**src/rtl/pulse_sched_pkg.sv**
```systemverilog
// pulse_sched shared definitions.
// State encoding, default counter width and requester indices.
package pulse_sched_pkg;

   localparam int CNT_W_DEF = 4;

   localparam logic [1:0] S_IDLE = 2'd0;
   localparam logic [1:0] S_HIGH = 2'd1;
   localparam logic [1:0] S_LOW  = 2'd2;
   localparam logic [1:0] S_DONE = 2'd3;

   localparam logic REQ0 = 1'b0;
   localparam logic REQ1 = 1'b1;

   function automatic logic [1:0] onehot(input logic idx);
      return (idx == REQ1) ? 2'b10 : 2'b01;
   endfunction

endpackage

```
**src/rtl/pulse_sched_if.sv**
```systemverilog
// pulse_sched requester/generator bundle.
// master = test-sequencing side, slave = scheduler.
interface pulse_sched_if #(
   parameter int CNT_W = 4
);

   logic [1:0]       req;
   logic [CNT_W-1:0] n_cfg0;
   logic [CNT_W-1:0] m_cfg0;
   logic [CNT_W-1:0] n_cfg1;
   logic [CNT_W-1:0] m_cfg1;
   logic             abort;
   logic             OUT;
   logic             busy;
   logic [1:0]       grant;
   logic [1:0]       done;
   logic             err;

   modport master (
      output req, n_cfg0, m_cfg0, n_cfg1, m_cfg1, abort,
      input  OUT, busy, grant, done, err
   );

   modport slave (
      input  req, n_cfg0, m_cfg0, n_cfg1, m_cfg1, abort,
      output OUT, busy, grant, done, err
   );

endinterface

```
**src/rtl/pulse_sched_phase_cnt.sv**
```systemverilog
// Loadable down-counter that stops at 1.
// Used for both the phase length and the repeat count.
module pulse_sched_phase_cnt #(
   parameter int W = 4
) (
   input  logic         clk,
   input  logic         reset,
   input  logic         load,
   input  logic [W-1:0] load_val,
   input  logic         dec,
   output logic         last
);

   logic [W-1:0] cnt;

   // load has priority; decrement saturates at 1 so the count never wraps
   always_ff @(posedge clk) begin
      if (reset) begin
         cnt <= '0;
      end else if (load) begin
         cnt <= load_val;
      end else if (dec && (cnt > W'(1))) begin
         cnt <= cnt - W'(1);
      end
   end

   assign last = (cnt == W'(1));

endmodule

```
**src/rtl/pulse_sched.sv**
```systemverilog
// Two-requester round-robin scheduler for the pulse-train generator.
// OUT is high N cycles, low N cycles, repeated M times per grant.
module pulse_sched
   import pulse_sched_pkg::*;
#(
   parameter int CNT_W = CNT_W_DEF
) (
   input logic          clk,
   input logic          reset,
   pulse_sched_if.slave bus
);

   logic [1:0]       state_q;
   logic [1:0]       state_d;
   logic [1:0]       grant_q;
   logic             last_q;
   logic             err_q;
   logic             err_d;
   logic [CNT_W-1:0] n_q;

   logic             st_idle;
   logic             st_high;
   logic             st_low;
   logic             st_done;
   logic             active;

   logic             any_req;
   logic             win;
   logic             start;
   logic             zero_cfg;
   logic [CNT_W-1:0] win_n;
   logic [CNT_W-1:0] win_m;

   logic             ph_load;
   logic             ph_dec;
   logic             ph_last;
   logic [CNT_W-1:0] ph_val;
   logic             rep_dec;
   logic             rep_last;

   assign st_idle = (state_q == S_IDLE);
   assign st_high = (state_q == S_HIGH);
   assign st_low  = (state_q == S_LOW);
   assign st_done = (state_q == S_DONE);
   assign active  = st_high | st_low;

   // when both ask, the one not granted last wins
   assign any_req  = |bus.req;
   assign win      = (&bus.req) ? ~last_q : bus.req[1];
   assign win_n    = (win == REQ1) ? bus.n_cfg1 : bus.n_cfg0;
   assign win_m    = (win == REQ1) ? bus.m_cfg1 : bus.m_cfg0;
   assign zero_cfg = (win_n == '0) | (win_m == '0);
   assign start    = st_idle & any_req;

   // phase counter reloads at grant and at every HIGH/LOW boundary
   assign ph_load = start | (active & ph_last);
   assign ph_val  = st_idle ? win_n : n_q;
   assign ph_dec  = active & ~ph_last;
   assign rep_dec = st_low & ph_last & ~rep_last;

   assign err_d = (start & zero_cfg) | (active & bus.abort);

   pulse_sched_phase_cnt #(
      .W(CNT_W)
   ) u_phase (
      .clk      (clk),
      .reset    (reset),
      .load     (ph_load),
      .load_val (ph_val),
      .dec      (ph_dec),
      .last     (ph_last)
   );

   pulse_sched_phase_cnt #(
      .W(CNT_W)
   ) u_repeat (
      .clk      (clk),
      .reset    (reset),
      .load     (start),
      .load_val (win_m),
      .dec      (rep_dec),
      .last     (rep_last)
   );

   // next-state decode
   always_comb begin
      state_d = state_q;
      unique case (1'b1)
         st_idle: begin
            if (start) begin
               state_d = zero_cfg ? S_DONE : S_HIGH;
            end
         end
         st_high: begin
            if (bus.abort) begin
               state_d = S_DONE;
            end else if (ph_last) begin
               state_d = S_LOW;
            end
         end
         st_low: begin
            if (bus.abort) begin
               state_d = S_DONE;
            end else if (ph_last) begin
               state_d = rep_last ? S_DONE : S_HIGH;
            end
         end
         st_done: state_d = S_IDLE;
         default: state_d = S_IDLE;
      endcase
   end

   // state register
   always_ff @(posedge clk) begin
      if (reset) begin
         state_q <= S_IDLE;
      end else begin
         state_q <= state_d;
      end
   end

   // grant, pointer and latched N captured only at grant
   always_ff @(posedge clk) begin
      if (reset) begin
         grant_q <= 2'b00;
         last_q  <= REQ1;
         n_q     <= '0;
      end else if (start) begin
         grant_q <= onehot(win);
         last_q  <= win;
         n_q     <= win_n;
      end else if (st_done) begin
         grant_q <= 2'b00;
      end
   end

   // error flag is set on the edge into DONE and lasts one cycle
   always_ff @(posedge clk) begin
      if (reset) begin
         err_q <= 1'b0;
      end else begin
         err_q <= err_d;
      end
   end

   assign bus.OUT   = st_high;
   assign bus.busy  = active;
   assign bus.grant = grant_q;
   assign bus.done  = st_done ? grant_q : 2'b00;
   assign bus.err   = err_q;

endmodule

```
**src/flat_wrapper.sv**
```systemverilog
// flat-port wrapper written by rule: the top's interface ports become plain ports
module pulse_sched_flat import pulse_sched_pkg::*;
#(
   parameter int CNT_W = CNT_W_DEF
)
  (clk, reset, bus_req, bus_n_cfg0, bus_m_cfg0, bus_n_cfg1, bus_m_cfg1, bus_abort, bus_OUT, bus_busy, bus_grant, bus_done, bus_err);
  pulse_sched_if #(.CNT_W(CNT_W)) bus_i ();
  input logic clk;
  input logic reset;
  input wire logic [$bits(bus_i.req)-1:0] bus_req;
  input wire logic [$bits(bus_i.n_cfg0)-1:0] bus_n_cfg0;
  input wire logic [$bits(bus_i.m_cfg0)-1:0] bus_m_cfg0;
  input wire logic [$bits(bus_i.n_cfg1)-1:0] bus_n_cfg1;
  input wire logic [$bits(bus_i.m_cfg1)-1:0] bus_m_cfg1;
  input wire logic [$bits(bus_i.abort)-1:0] bus_abort;
  output wire logic [$bits(bus_i.OUT)-1:0] bus_OUT;
  output wire logic [$bits(bus_i.busy)-1:0] bus_busy;
  output wire logic [$bits(bus_i.grant)-1:0] bus_grant;
  output wire logic [$bits(bus_i.done)-1:0] bus_done;
  output wire logic [$bits(bus_i.err)-1:0] bus_err;
  assign bus_i.req = bus_req;
  assign bus_i.n_cfg0 = bus_n_cfg0;
  assign bus_i.m_cfg0 = bus_m_cfg0;
  assign bus_i.n_cfg1 = bus_n_cfg1;
  assign bus_i.m_cfg1 = bus_m_cfg1;
  assign bus_i.abort = bus_abort;
  assign bus_OUT = bus_i.OUT;
  assign bus_busy = bus_i.busy;
  assign bus_grant = bus_i.grant;
  assign bus_done = bus_i.done;
  assign bus_err = bus_i.err;
  pulse_sched #(.CNT_W(CNT_W)) u_core (.clk(clk), .reset(reset), .bus(bus_i));
endmodule
```
**config.mk**
```make
export PLATFORM = asap7
export DESIGN_NAME = pulse_sched_flat
export DESIGN_NICKNAME = d
export VERILOG_FILES = /design/src/rtl/pulse_sched_pkg.sv /design/src/rtl/pulse_sched_if.sv /design/src/rtl/pulse_sched_phase_cnt.sv /design/src/rtl/pulse_sched.sv /design/src/flat_wrapper.sv
export SDC_FILE = /design/constraint.sdc
export NUM_CORES = 1
export LEC_CHECK = 0
export BUFFER_PORTS_ARGS = -buffer_cell BUFx2_ASAP7_75t_R
export CORE_ASPECT_RATIO = 0.7
export CORE_MARGIN = 1
export CORE_UTILIZATION = 60
export CORNER = WC
export CTS_CLUSTER_SIZE = 40
export DETAILED_ROUTE_END_ITERATION = 7
export PLACE_DENSITY_LB_ADDON = 0.15
export SLEW_MARGIN = 25
export SYNTH_ARGS = -nofsm -noshare
export SYNTH_HDL_FRONTEND = slang
export SYNTH_SLANG_ARGS = --single-unit
export TNS_END_PERCENT = 20
```
**constraint.sdc**
```tcl
# times in ps, capacitances in fF
create_clock -name clk -period 1230 [get_ports clk]
set_clock_uncertainty 5 [all_clocks]
set_input_delay 123 -clock clk [delete_from_list [all_inputs] [get_ports clk]]
set_output_delay 123 -clock clk [all_outputs]
set_load 2 [all_outputs]
```
==> results of run 1 <==
## cell families after synthesis
family | count (synthesis) | synth area share
simple gates | 58 | 0.2988
compound gates | 48 | 0.2606
buf+inv | 33 | 0.1270
flops | 18 | 0.2643
xor+xnor | 6 | 0.04919
## sequential cells by signal, indices dropped and copies added, names as in the netlist
name	cells
u_core.bus.err	1
u_core.bus.grant	2
u_core.last_q	1
u_core.n_q	4
u_core.state_q	2
u_core.u_phase.cnt	4
u_core.u_repeat.cnt	4
## synthesized netlist by cell type, drive strengths merged
master,n
AOI21,4
AND4,1
OAI21,2
AND3,6
NOR2,1
AO21,12
DFFHQN,18
OA21,6
OR2,2
NAND2,15
OA211,24
OR4,7
INV,14
XNOR2,6
AND2,12
NAND3,2
AND5,1
BUF,19
OR3,10
OR5,1
## power by group through the flow
stage	registers (mW)	logic [mW]	clock network, mW
finish	0.0296	0.0455	0.00593
global route	0.0301	0.0476	0.00652
CTS	0.0296	0.0454	0.00603
detailed placement	0.0302	0.0453	0
global placement	0.0300	0.0447	0
floorplan	0.0277	0.0495	0
## worst min-delay path, stage by stage
cell     delay, ps
BUFx2           28
OR3x1           26
NAND2x1         11
## layer usage
metal  vias up  share of wire  routed length, µm
M1         587              -                  -
M2         748           0.41                147
M3         112           0.43                154
M4           9           0.13                 48
M5           0          0.022                  8
M6           0              0                  0
M7           -              0                  0
## worst paths after layout
kind	end	slack [ps]	from	depth (start not counted)
max	bus_busy	743	u_core.state_q[1]	3
min	u_core.bus.err	91	reset	3
max reg2reg	u_core.u_phase.cnt[3]	746	u_core.state_q[1]	5
min reg2reg	u_core.n_q[2]	124	u_core.n_q[2]	2
## through the flow
stage	hold slack [ps]	utilization	power (mW)	worst slack, ps	std cells
3_3_place_gp	123.4	0.6699	0.07466	766.2	205
2_1_floorplan	130.6	-	0.07722	827.2	163
4_1_cts	90.10	0.6769	0.08101	742.7	208
6_report	91.39	0.6769	0.08102	742.7	208
5_1_grt	87.90	0.6769	0.08415	726.9	208
3_5_place_dp	123.3	0.6699	0.07548	752.6	205
## area by class of cell
cell class | instances | share of cell area
multi-input cells | 112 | 0.5717
inverters | 14 | 0.02966
flip-flops and latches | 18 | 0.2483
clock buffers | 3 | 0.01034
repair buffers | 27 | 0.09310
well taps | 34 | 0.04690
==> impl_results.md, run 1 <==
* Share of cells above drive strength 1 at 0.4885
* Slew @ Worst Pin at 181.8 ps
* Highest-delay cell along the critical path: DFFHQNx1
* First-pass GRT wire length at 595 µm
* Setup CP Type: reg -> out
* Vias per cell at 7.000
* Net Sw Frac at 0.3880
* Distinct cells, synth at 30
* Worst skew pair latency at roughly 66 ps
* Top cells by area, synth: DFFHQNx1 26%, OA211x2 14%, NAND2x1 6.2%
* Total grt overflow at 0
* Worst setup EP type: output port
* Warnings, synthesis at 1
* Worst Path Max Fanout at 14
* Longest Clk Path Bufs at 2
* Finished Cell Area at 21.14 µm²
* Inserted Clock Buffers at 3
* GPL Wtd Cong at 0.5097
* Synth Net Count at 184
* DR iter-0 viols at 12
* Min-Delay Path Class: in -> reg
* RSZ-0062 raised after global routing: no
* PwrDens at 3833 nW/µm²
* Most frequent cells in the layout: 30 x BUFx2, 24 x OA211x2, 18 x DFFHQNx1
* Top cell type's share of synthesized area at 0.2643
* Crit path DAT at between 300 and 400 ps
* Mean Syn Cell Area at 0.1218 µm²
* Most common cell after layout, fill and taps aside: BUFx2
* H-tree Lvls at 1
* Crit path launch type: flop
* Hold buffers post-CTS at 0
* Max-Cap Viols at 0
* Worst Path Required at 1102 ps
* Die ar. at 60.47 µm²
* Clock transition at the registers of the reported paths at 45 ps
* NetSw at between 0.03 and 0.04 mW
* CP peak stage delay at 160 ps
* Fmax at 2.052 GHz
* Status: completed
* Worst path cell trace: XNOR2x1 -> INVx1 -> BUFx2
* DR vias at ~1.5k
* Share of power burned in registers at 0.365
* Count of input and output buffers at 27
* FF+latch count, synth at 18
* Register area at 5.249 µm²
* Final Hold Viols at 0
* Post-route setup TNS at 0 ps
* Clk pwr share at 0.073
* Mapped Area at 19.86 µm²
* CP delay by family, top: flip-flops
* Min Clock Period, post-route at 487.3 ps
* Vias in the first global route at 1,332
* Antenna Nets Post-Route at 0
* Post-CTS Resized at 0
* P_leak at 234.7 nW
* Area grow syn2layout at 6.461%
* Synthesized instance count at approximately 160
* Ports at 28
* Clock root buffer master: BUFx2
* WP buf/inv at 2
* Area occupied by multi-input gates at 12.09 µm²
* Placement Cell Area at 20.92 µm²
* Internal Pwr Total at 0.04935 mW
* FILL cells at between 150 and 200
* Sink Count at 18
* Wire length per cell at 1.726 µm
* Pin count of the biggest net entering global routing at 23
* Max Slew Vio Count at 0
* Total GRT Usage at 0.07955
* Floorplan row count at 17
* First-pass detailed-route iteration total at 4
* Chip Height at 6.813 µm
* CTS tree: built
* Net count, final at between 150 and 200
* CORE AREA at 31.23 µm²
* Setup Buffers After CTS at 0
* Logic pwr share at 0.562
* M4 Usage GRT at 0.04533
* Final Cycle Share at 0.3962
* DRC at 0
* Synth area leader: DFFHQNx1
* Final WL at 359 µm
* M2 usage at 0.1837
* Initial core utilization at 0.6359
* DP HPWL at 292.3 µm
* Register area share after synthesis at 0.2643
* Chip Width at about 8.9 µm
* Diodes inserted at 0
* GRT Max-Usage Layer: M2
* Relative slew slack at 0.4317
* M3 Use GR at 0.1420
* Final setup viols at 0
* Worst vdd ir at 942.1 µV
Power figures use the tool's default switching activity.
==> inputs of run 2 (changes only) <==
--- a/config.mk
+++ b/config.mk
@@ -8,7 +8,7 @@
 export BUFFER_PORTS_ARGS = -buffer_cell BUFx2_ASAP7_75t_R
 export CORE_ASPECT_RATIO = 0.7
 export CORE_MARGIN = 1
-export CORE_UTILIZATION = 60
+export CORE_UTILIZATION = 56
 export CORNER = WC
 export CTS_CLUSTER_SIZE = 40
 export DETAILED_ROUTE_END_ITERATION = 7
==> constraint.sdc (replaced) <==
# times in ps, capacitances in fF
create_clock -name clk -period 460 [get_ports clk]
set_clock_uncertainty 5 [all_clocks]
set_input_delay 46 -clock clk [delete_from_list [all_inputs] [get_ports clk]]
set_output_delay 46 -clock clk [all_outputs]
set_load 2 [all_outputs]
==> run 2 against run 1 <==
Effect of this change: first-iteration DRC count increased to 2.6 times the previous value; worst hold slack got worse by 82 ps; setup slack worse by 700 ps; combinational power grew to 2.9 times the previous value; non-clock buffer count up 6; via count grew 4.5%; register-to-register slack got worse by 700 ps; clock power rose to 3.4 times the previous value; flip-flop and latch count did not move; sequential power rose to 2.5 times the previous value; routed wire length grew 7.5%; highest routed layer unchanged.
==> impl_results.md, run 2 (same netlist as run 1, synthesis figures left out) <==
* Status: completed
* Relative slew slack at 0.6442 (+0.2124)
* Worst setup EP type: flop
* Floorplan row count at 18 (+1)
* Total GRT Usage at 0.07924 (-0.0003041)
* Antenna Nets Post-Route at 0 (unchanged)
* PwrDens at 10,350 nW/µm² (+170%)
* Vias per cell at 7.014 (+0.20%)
* First-pass detailed-route iteration total at 2 (-2)
* Fmax at 2.407 GHz
* DR vias at 1,522 (+4.5%)
* Min Clock Period, post-route at 415.5 ps
* Total grt overflow at 0 (unchanged)
* Wire length per cell at 1.779 µm (+3.1%)
* Crit path DAT at 463 ps (+104 ps)
* Worst skew pair latency at 68 ps (+2 ps)
* First-pass GRT wire length at 649 µm (+9.1%)
* Diodes inserted at 0 (unchanged)
* Critical Path Start: u_core.state_q[1]
* H-tree Lvls at 1 (unchanged)
* Post-route setup TNS at 0 ps (unchanged)
* Total power at 0.2258 mW (+180%)
* M3 routed WL at 169 µm (+9.7%)
* CTS tree: built
* Reg-to-Reg Start: u_core.state_q[1]
* Final WL at 386 µm (+7.5%)
* Crit path launch type: flop
* Share of cells above drive strength 1 at 0.5083 (+0.01978)
* Setup Buffers After CTS at 0 (unchanged)
* Chip Height at 6.982 µm (+2.5%)
* Setup CP Type: reg -> reg
* Max-Cap Viols at 0 (unchanged)
* Most frequent cells in the layout: 35 x BUFx2, 24 x OA211x2, 18 x DFFHQNx1
* DRC at 0 (unchanged)
* Min-Delay Path Class: in -> reg
* Area grow syn2layout at 9.912%
* DR iter-0 viols at 31 (+19)
* Count of input and output buffers at 27 (unchanged)
* WL M2 at 165 µm (+12%)
* Longest Clk Path Bufs at 2 (unchanged)
* Worst vdd ir at 2760 µV (+190%)
* Die ar. at 63.65 µm² (+5.3%)
* Clock transition at the registers of the reported paths at 52 ps (+8 ps)
* Pin count of the biggest net entering global routing at 16 (-30%)
* CORE AREA at 34.38 µm² (+10%)
* P_leak at 244.8 nW (+4.3%)
* RSZ-0062 raised after global routing: no
* Max Slew Vio Count at 0 (unchanged)
* DP HPWL at 305.1 µm (+4.4%)
* Clock root buffer master: BUFx2
* Net count, final at 203 (+3.0%)
* Most common cell after layout, fill and taps aside: BUFx2
* Worst Path Required at 508 ps (-594 ps)
* Post-CTS Resized at 0 (unchanged)
* Final Cycle Share at 0.9033
* Inserted Clock Buffers at 3 (unchanged)
* Worst Path Max Fanout at 10 (-4)
* R2R Setup Slk at 44 ps (-702 ps)
* Hold Crit Start: reset
* Sink Count at 18 (unchanged)
* Vias in the first global route at 1,451 (+8.9%)
* Final setup viols at 0 (unchanged)
* Initial core utilization at 0.5776 (-0.05826)
* M4 WL at 45 µm (-6.3%)
* Hold buffers post-CTS at 0 (unchanged)
* Slew @ Worst Pin at 113.9 ps (-67.98 ps)
* Chip Width at 9.117 µm (+2.7%)
* Final Hold Viols at 0 (unchanged)
* Ports at 28 (unchanged)
* Top flop regs: u_core.n_q x4, u_core.u_phase.cnt x4, u_core.u_repeat.cnt x4
* GPL Wtd Cong at 0.5281 (+3.6%)
==> run 2: worst max-delay path, cell delays in order, from the launching register on <==
cell,delay [ps]
DFFHQNx1,123
BUFx6f,51
OR4x1,61
OA211x2,57
OR4x1,74
NAND3x2,28
==> run 2: metrics by stage <==
stage	cell area (µm²)	hold WS [ps]	std cells	setup WS (ps)	util
floorplan	19.86	53.65	163	57.17	-
global placement	21.49	92.28	213	61.29	0.6251
detailed placement	21.49	92.44	213	51.53	0.6251
CTS	21.83	8.323	217	46.13	0.6349
global route	21.83	10.22	217	32.90	0.6349
finish	21.83	9.710	217	44.48	0.6349
==> run 2: routing by layer <==
layer  GRT usage  vias up  share of wire
M1             -      602              -
M2        0.1993      818           0.43
M3        0.1389       91           0.44
M4       0.04184       11           0.12
M5       0.01088        0          0.013
M6             0        0              0
M7             0        -              0
==> run 2: area by class of cell <==
| type | count | area (µm²) |
|---|---|---|
| fill | 207 | 12.55 |
| multi-input combinational | 112 | 12.09 |
| sequential | 18 | 5.249 |
| timing repair buffer | 33 | 2.479 |
| tap | 36 | 1.050 |
| inverter | 14 | 0.6269 |
| clock buffer | 4 | 0.3353 |
==> run 2: worst paths after layout <==
path	endpoint	depth (start not counted)
worst max-delay path	u_core.state_q[1]	5
worst min-delay path	u_core.bus.err	3
worst max register to register	u_core.state_q[1]	5
worst min register to register	u_core.n_q[0]	2
==> run 2: power by group <==
group	switching (mW)	total (mW)	leakage, nW	internal (mW)
registers	0.0151	0.0744	51.2	0.0593
logic	0.0601	0.131	189	0.0708
clock network	0.0120	0.0203	4.71	0.00833
total	0.0872	0.226	245	0.138
==> inputs of run 3 (changes only) <==
--- a/config.mk
+++ b/config.mk
@@ -6,13 +6,16 @@
 export NUM_CORES = 1
 export LEC_CHECK = 0
 export BUFFER_PORTS_ARGS = -buffer_cell BUFx2_ASAP7_75t_R
+export CELL_PAD_IN_SITES_DETAIL_PLACEMENT = 1
+export CELL_PAD_IN_SITES_GLOBAL_PLACEMENT = 1
 export CORE_ASPECT_RATIO = 0.7
 export CORE_MARGIN = 1
-export CORE_UTILIZATION = 56
+export CORE_UTILIZATION = 43
 export CORNER = WC
 export CTS_CLUSTER_SIZE = 40
 export DETAILED_ROUTE_END_ITERATION = 7
 export PLACE_DENSITY_LB_ADDON = 0.15
+export RECOVER_POWER = 25
 export SLEW_MARGIN = 25
 export SYNTH_ARGS = -nofsm -noshare
 export SYNTH_HDL_FRONTEND = slang
==> run 3 against run 2 <==
Effect of this change: critical path depth shrank 1; sequential share of layout area shrank 0.13 points; non-clock buffer count grew 1; fmax shrank 4.2%; flip-flop and latch count is the same; global-route usage shrank 0.87 points; clock-buffer cell count is the same; worst hold slack gained 2.1 ps; setup slack lost 18 ps; design area grew 0.53%.
==> impl_results.md, run 3 (same netlist as run 1, synthesis figures left out) <==
* Status: completed
* Net count, final at 204 (+0.49%)
* Reg-to-Reg Start: u_core.state_q[1]
* First-pass detailed-route iteration total at 3 (+1)
* Hold path endpoint: u_core.bus.err
* Sink Count at 18 (unchanged)
* Setup CP Type: reg -> out
* Floorplan row count at 20 (+2)
* Crit path launch type: flop
* Vias per cell at 6.685 (-4.7%)
* Worst setup EP type: output port
* DR vias at 1,484 (-2.5%)
* Hold Crit Start: reset
* GPL Wtd Cong at 0.5302 (+0.40%)
* Min Clock Period, post-route at 433.7 ps (+18.22 ps)
* Reg-to-Reg End: u_core.u_phase.cnt[2]
* P_leak at 243.6 nW (-0.51%)
* Share of cells above drive strength 1 at 0.5110 (+0.002702)
* Worst vdd ir at 2820 µV (+2.2%)
* Total grt overflow at 0 (unchanged)
* Top flop regs: u_core.n_q x4, u_core.u_phase.cnt x4, u_core.u_repeat.cnt x4
* Highest-delay cell along the critical path: DFFHQNx1
* CP peak stage delay at 132 ps (+9 ps)
* Post-CTS Resized at 0 (unchanged)
* Die ar. at 77.79 µm² (+22%)
* Total GRT Usage at 0.07059 (-0.008651)
* M4 WL at 39 µm (-13%)
* Wire length per cell at 1.910 µm (+7.4%)
* CORE AREA at 43.45 µm² (+26%)
* Initial core utilization at 0.4571 (-0.1206)
* Ports at 28 (unchanged)
* Diodes inserted at 0 (unchanged)
* Crit path DAT at 383 ps (-80 ps)
* CP dominant cell by count: BUFx2
* DR iter-0 viols at 23 (-26%)
* Total power at 0.2266 mW (+0.33%)
* Worst Reg2Reg Path Length in Cells at 6 (+1)
* Final setup viols at 0 (unchanged)
* WL M2 at 188 µm (+14%)
* DRC at 0 (unchanged)
* Max-Cap Viols at 0 (unchanged)
* Fmax at 2.306 GHz (-4.2%)
* RSZ-0062 raised after global routing: no
* Chip Width at 10.12 µm (+11%)
* Hold buffers post-CTS at 0 (unchanged)
* First-pass GRT wire length at 691 µm (+6.5%)
* FILL cells at 325 (+57%)
* Clock root buffer master: BUFx2
* Vias in the first global route at 1,463 (+0.83%)
* Post-route setup TNS at 0 ps (unchanged)
* R2R Setup Slk at 40 ps (-4 ps)
* Inserted Clock Buffers at 3 (unchanged)
* Worst path cell trace: BUFx2 -> XNOR2x1 -> INVx1 -> BUFx2
* Most frequent cells in the layout: 37 x BUFx2, 24 x OA211x2, 18 x DFFHQNx1
* Relative slew slack at 0.5798 (-0.06439)
* Worst Path Required at 409 ps (-99 ps)
* Final WL at 424 µm (+9.8%)
* Worst skew pair latency at 70 ps (+2 ps)
* Pin count of the biggest net entering global routing at 16 (unchanged)
* Clock transition at the registers of the reported paths at 55 ps (+2 ps)
* Worst Path Max Fanout at 8 (-2)
* Most common cell after layout, fill and taps aside: BUFx2
* Min-Delay Path Class: in -> reg
* Setup Buffers After CTS at 0 (unchanged)
* M3 routed WL at 187 µm (+11%)
* Max Slew Vio Count at 0 (unchanged)
* Slew @ Worst Pin at 134.5 ps (+20.60 ps)
* Antenna Nets Post-Route at 0 (unchanged)
* Final Cycle Share at 0.9429 (+0.03962)
* Area grow syn2layout at 10.50%
* CTS tree: built
* H-tree Lvls at 1 (unchanged)
* PwrDens at 10,330 nW/µm² (-0.20%)
* Longest Clk Path Bufs at 2 (unchanged)
* Hold path cells at 3 (unchanged)
* Chip Height at 7.685 µm (+10%)
* DP HPWL at 343.3 µm (+13%)
* Final Hold Viols at 0 (unchanged)
* Count of input and output buffers at 27 (unchanged)
[run 3: layout make-up]
type                    count  area [µm²]  area share
well taps                  40       1.166     0.05316
inverters                  14      0.6269     0.02857
clock buffers               4      0.3353     0.01528
flip-flops and latches     18       5.249      0.2392
multi-input cells         112       12.09      0.5508
repair buffers             34       2.479      0.1130
[run 3: per-stage QoR]
step	hold WS (ps)	cell area [µm²]	std cells	util	setup slack (ps)
2_1_floorplan	53.65	19.86	163	-	57.17
3_3_place_gp	95.13	21.61	218	0.4973	50.31
3_5_place_dp	97.45	21.61	218	0.4973	44.56
4_1_cts	11.09	21.94	222	0.5050	25.95
5_1_grt	12.70	21.94	222	0.5050	9.701
6_report	11.85	21.94	222	0.5050	26.26
[run 3: how the worst max path moves through the flow]
| stage | startpoint | end | slack (ps) | cells after the start |
|---|---|---|---|---|
| after floorplan | u_core.state_q[1] | u_core.u_repeat.cnt[2] | 57 | 6 |
| after detailed placement | u_core.state_q[1] | u_core.u_phase.cnt[2] | 45 | 6 |
| after CTS | u_core.state_q[1] | bus_busy | 26 | 4 |
| after global placement | u_core.state_q[0] | u_core.state_q[1] | 50 | 5 |
| final | u_core.state_q[1] | bus_busy | 26 | 4 |
| after global routing | u_core.state_q[1] | bus_busy | 10 | 4 |
[run 3: per-layer routing]
layer / global-route usage / share of wire
M7: 0 / 0
M6: 0 / 0
M5: 0.01908 / 0.019
M4: 0.03314 / 0.092
M3: 0.1299 / 0.44
M2: 0.1640 / 0.44
[run 3: worst max-delay path, delay by kind of cell, from the launching register on]
family	cells	cell delay [ps]
xor gates and xnor gates	1	52
buffers and inverters	3	127
DFF	1	132
[run 3: report_power, final]
group          switching (mW)  internal (mW)  total, mW
combinational          0.0585         0.0708      0.130
sequential             0.0172         0.0593     0.0766
clock                  0.0122        0.00833     0.0205
total                  0.0879          0.138      0.227
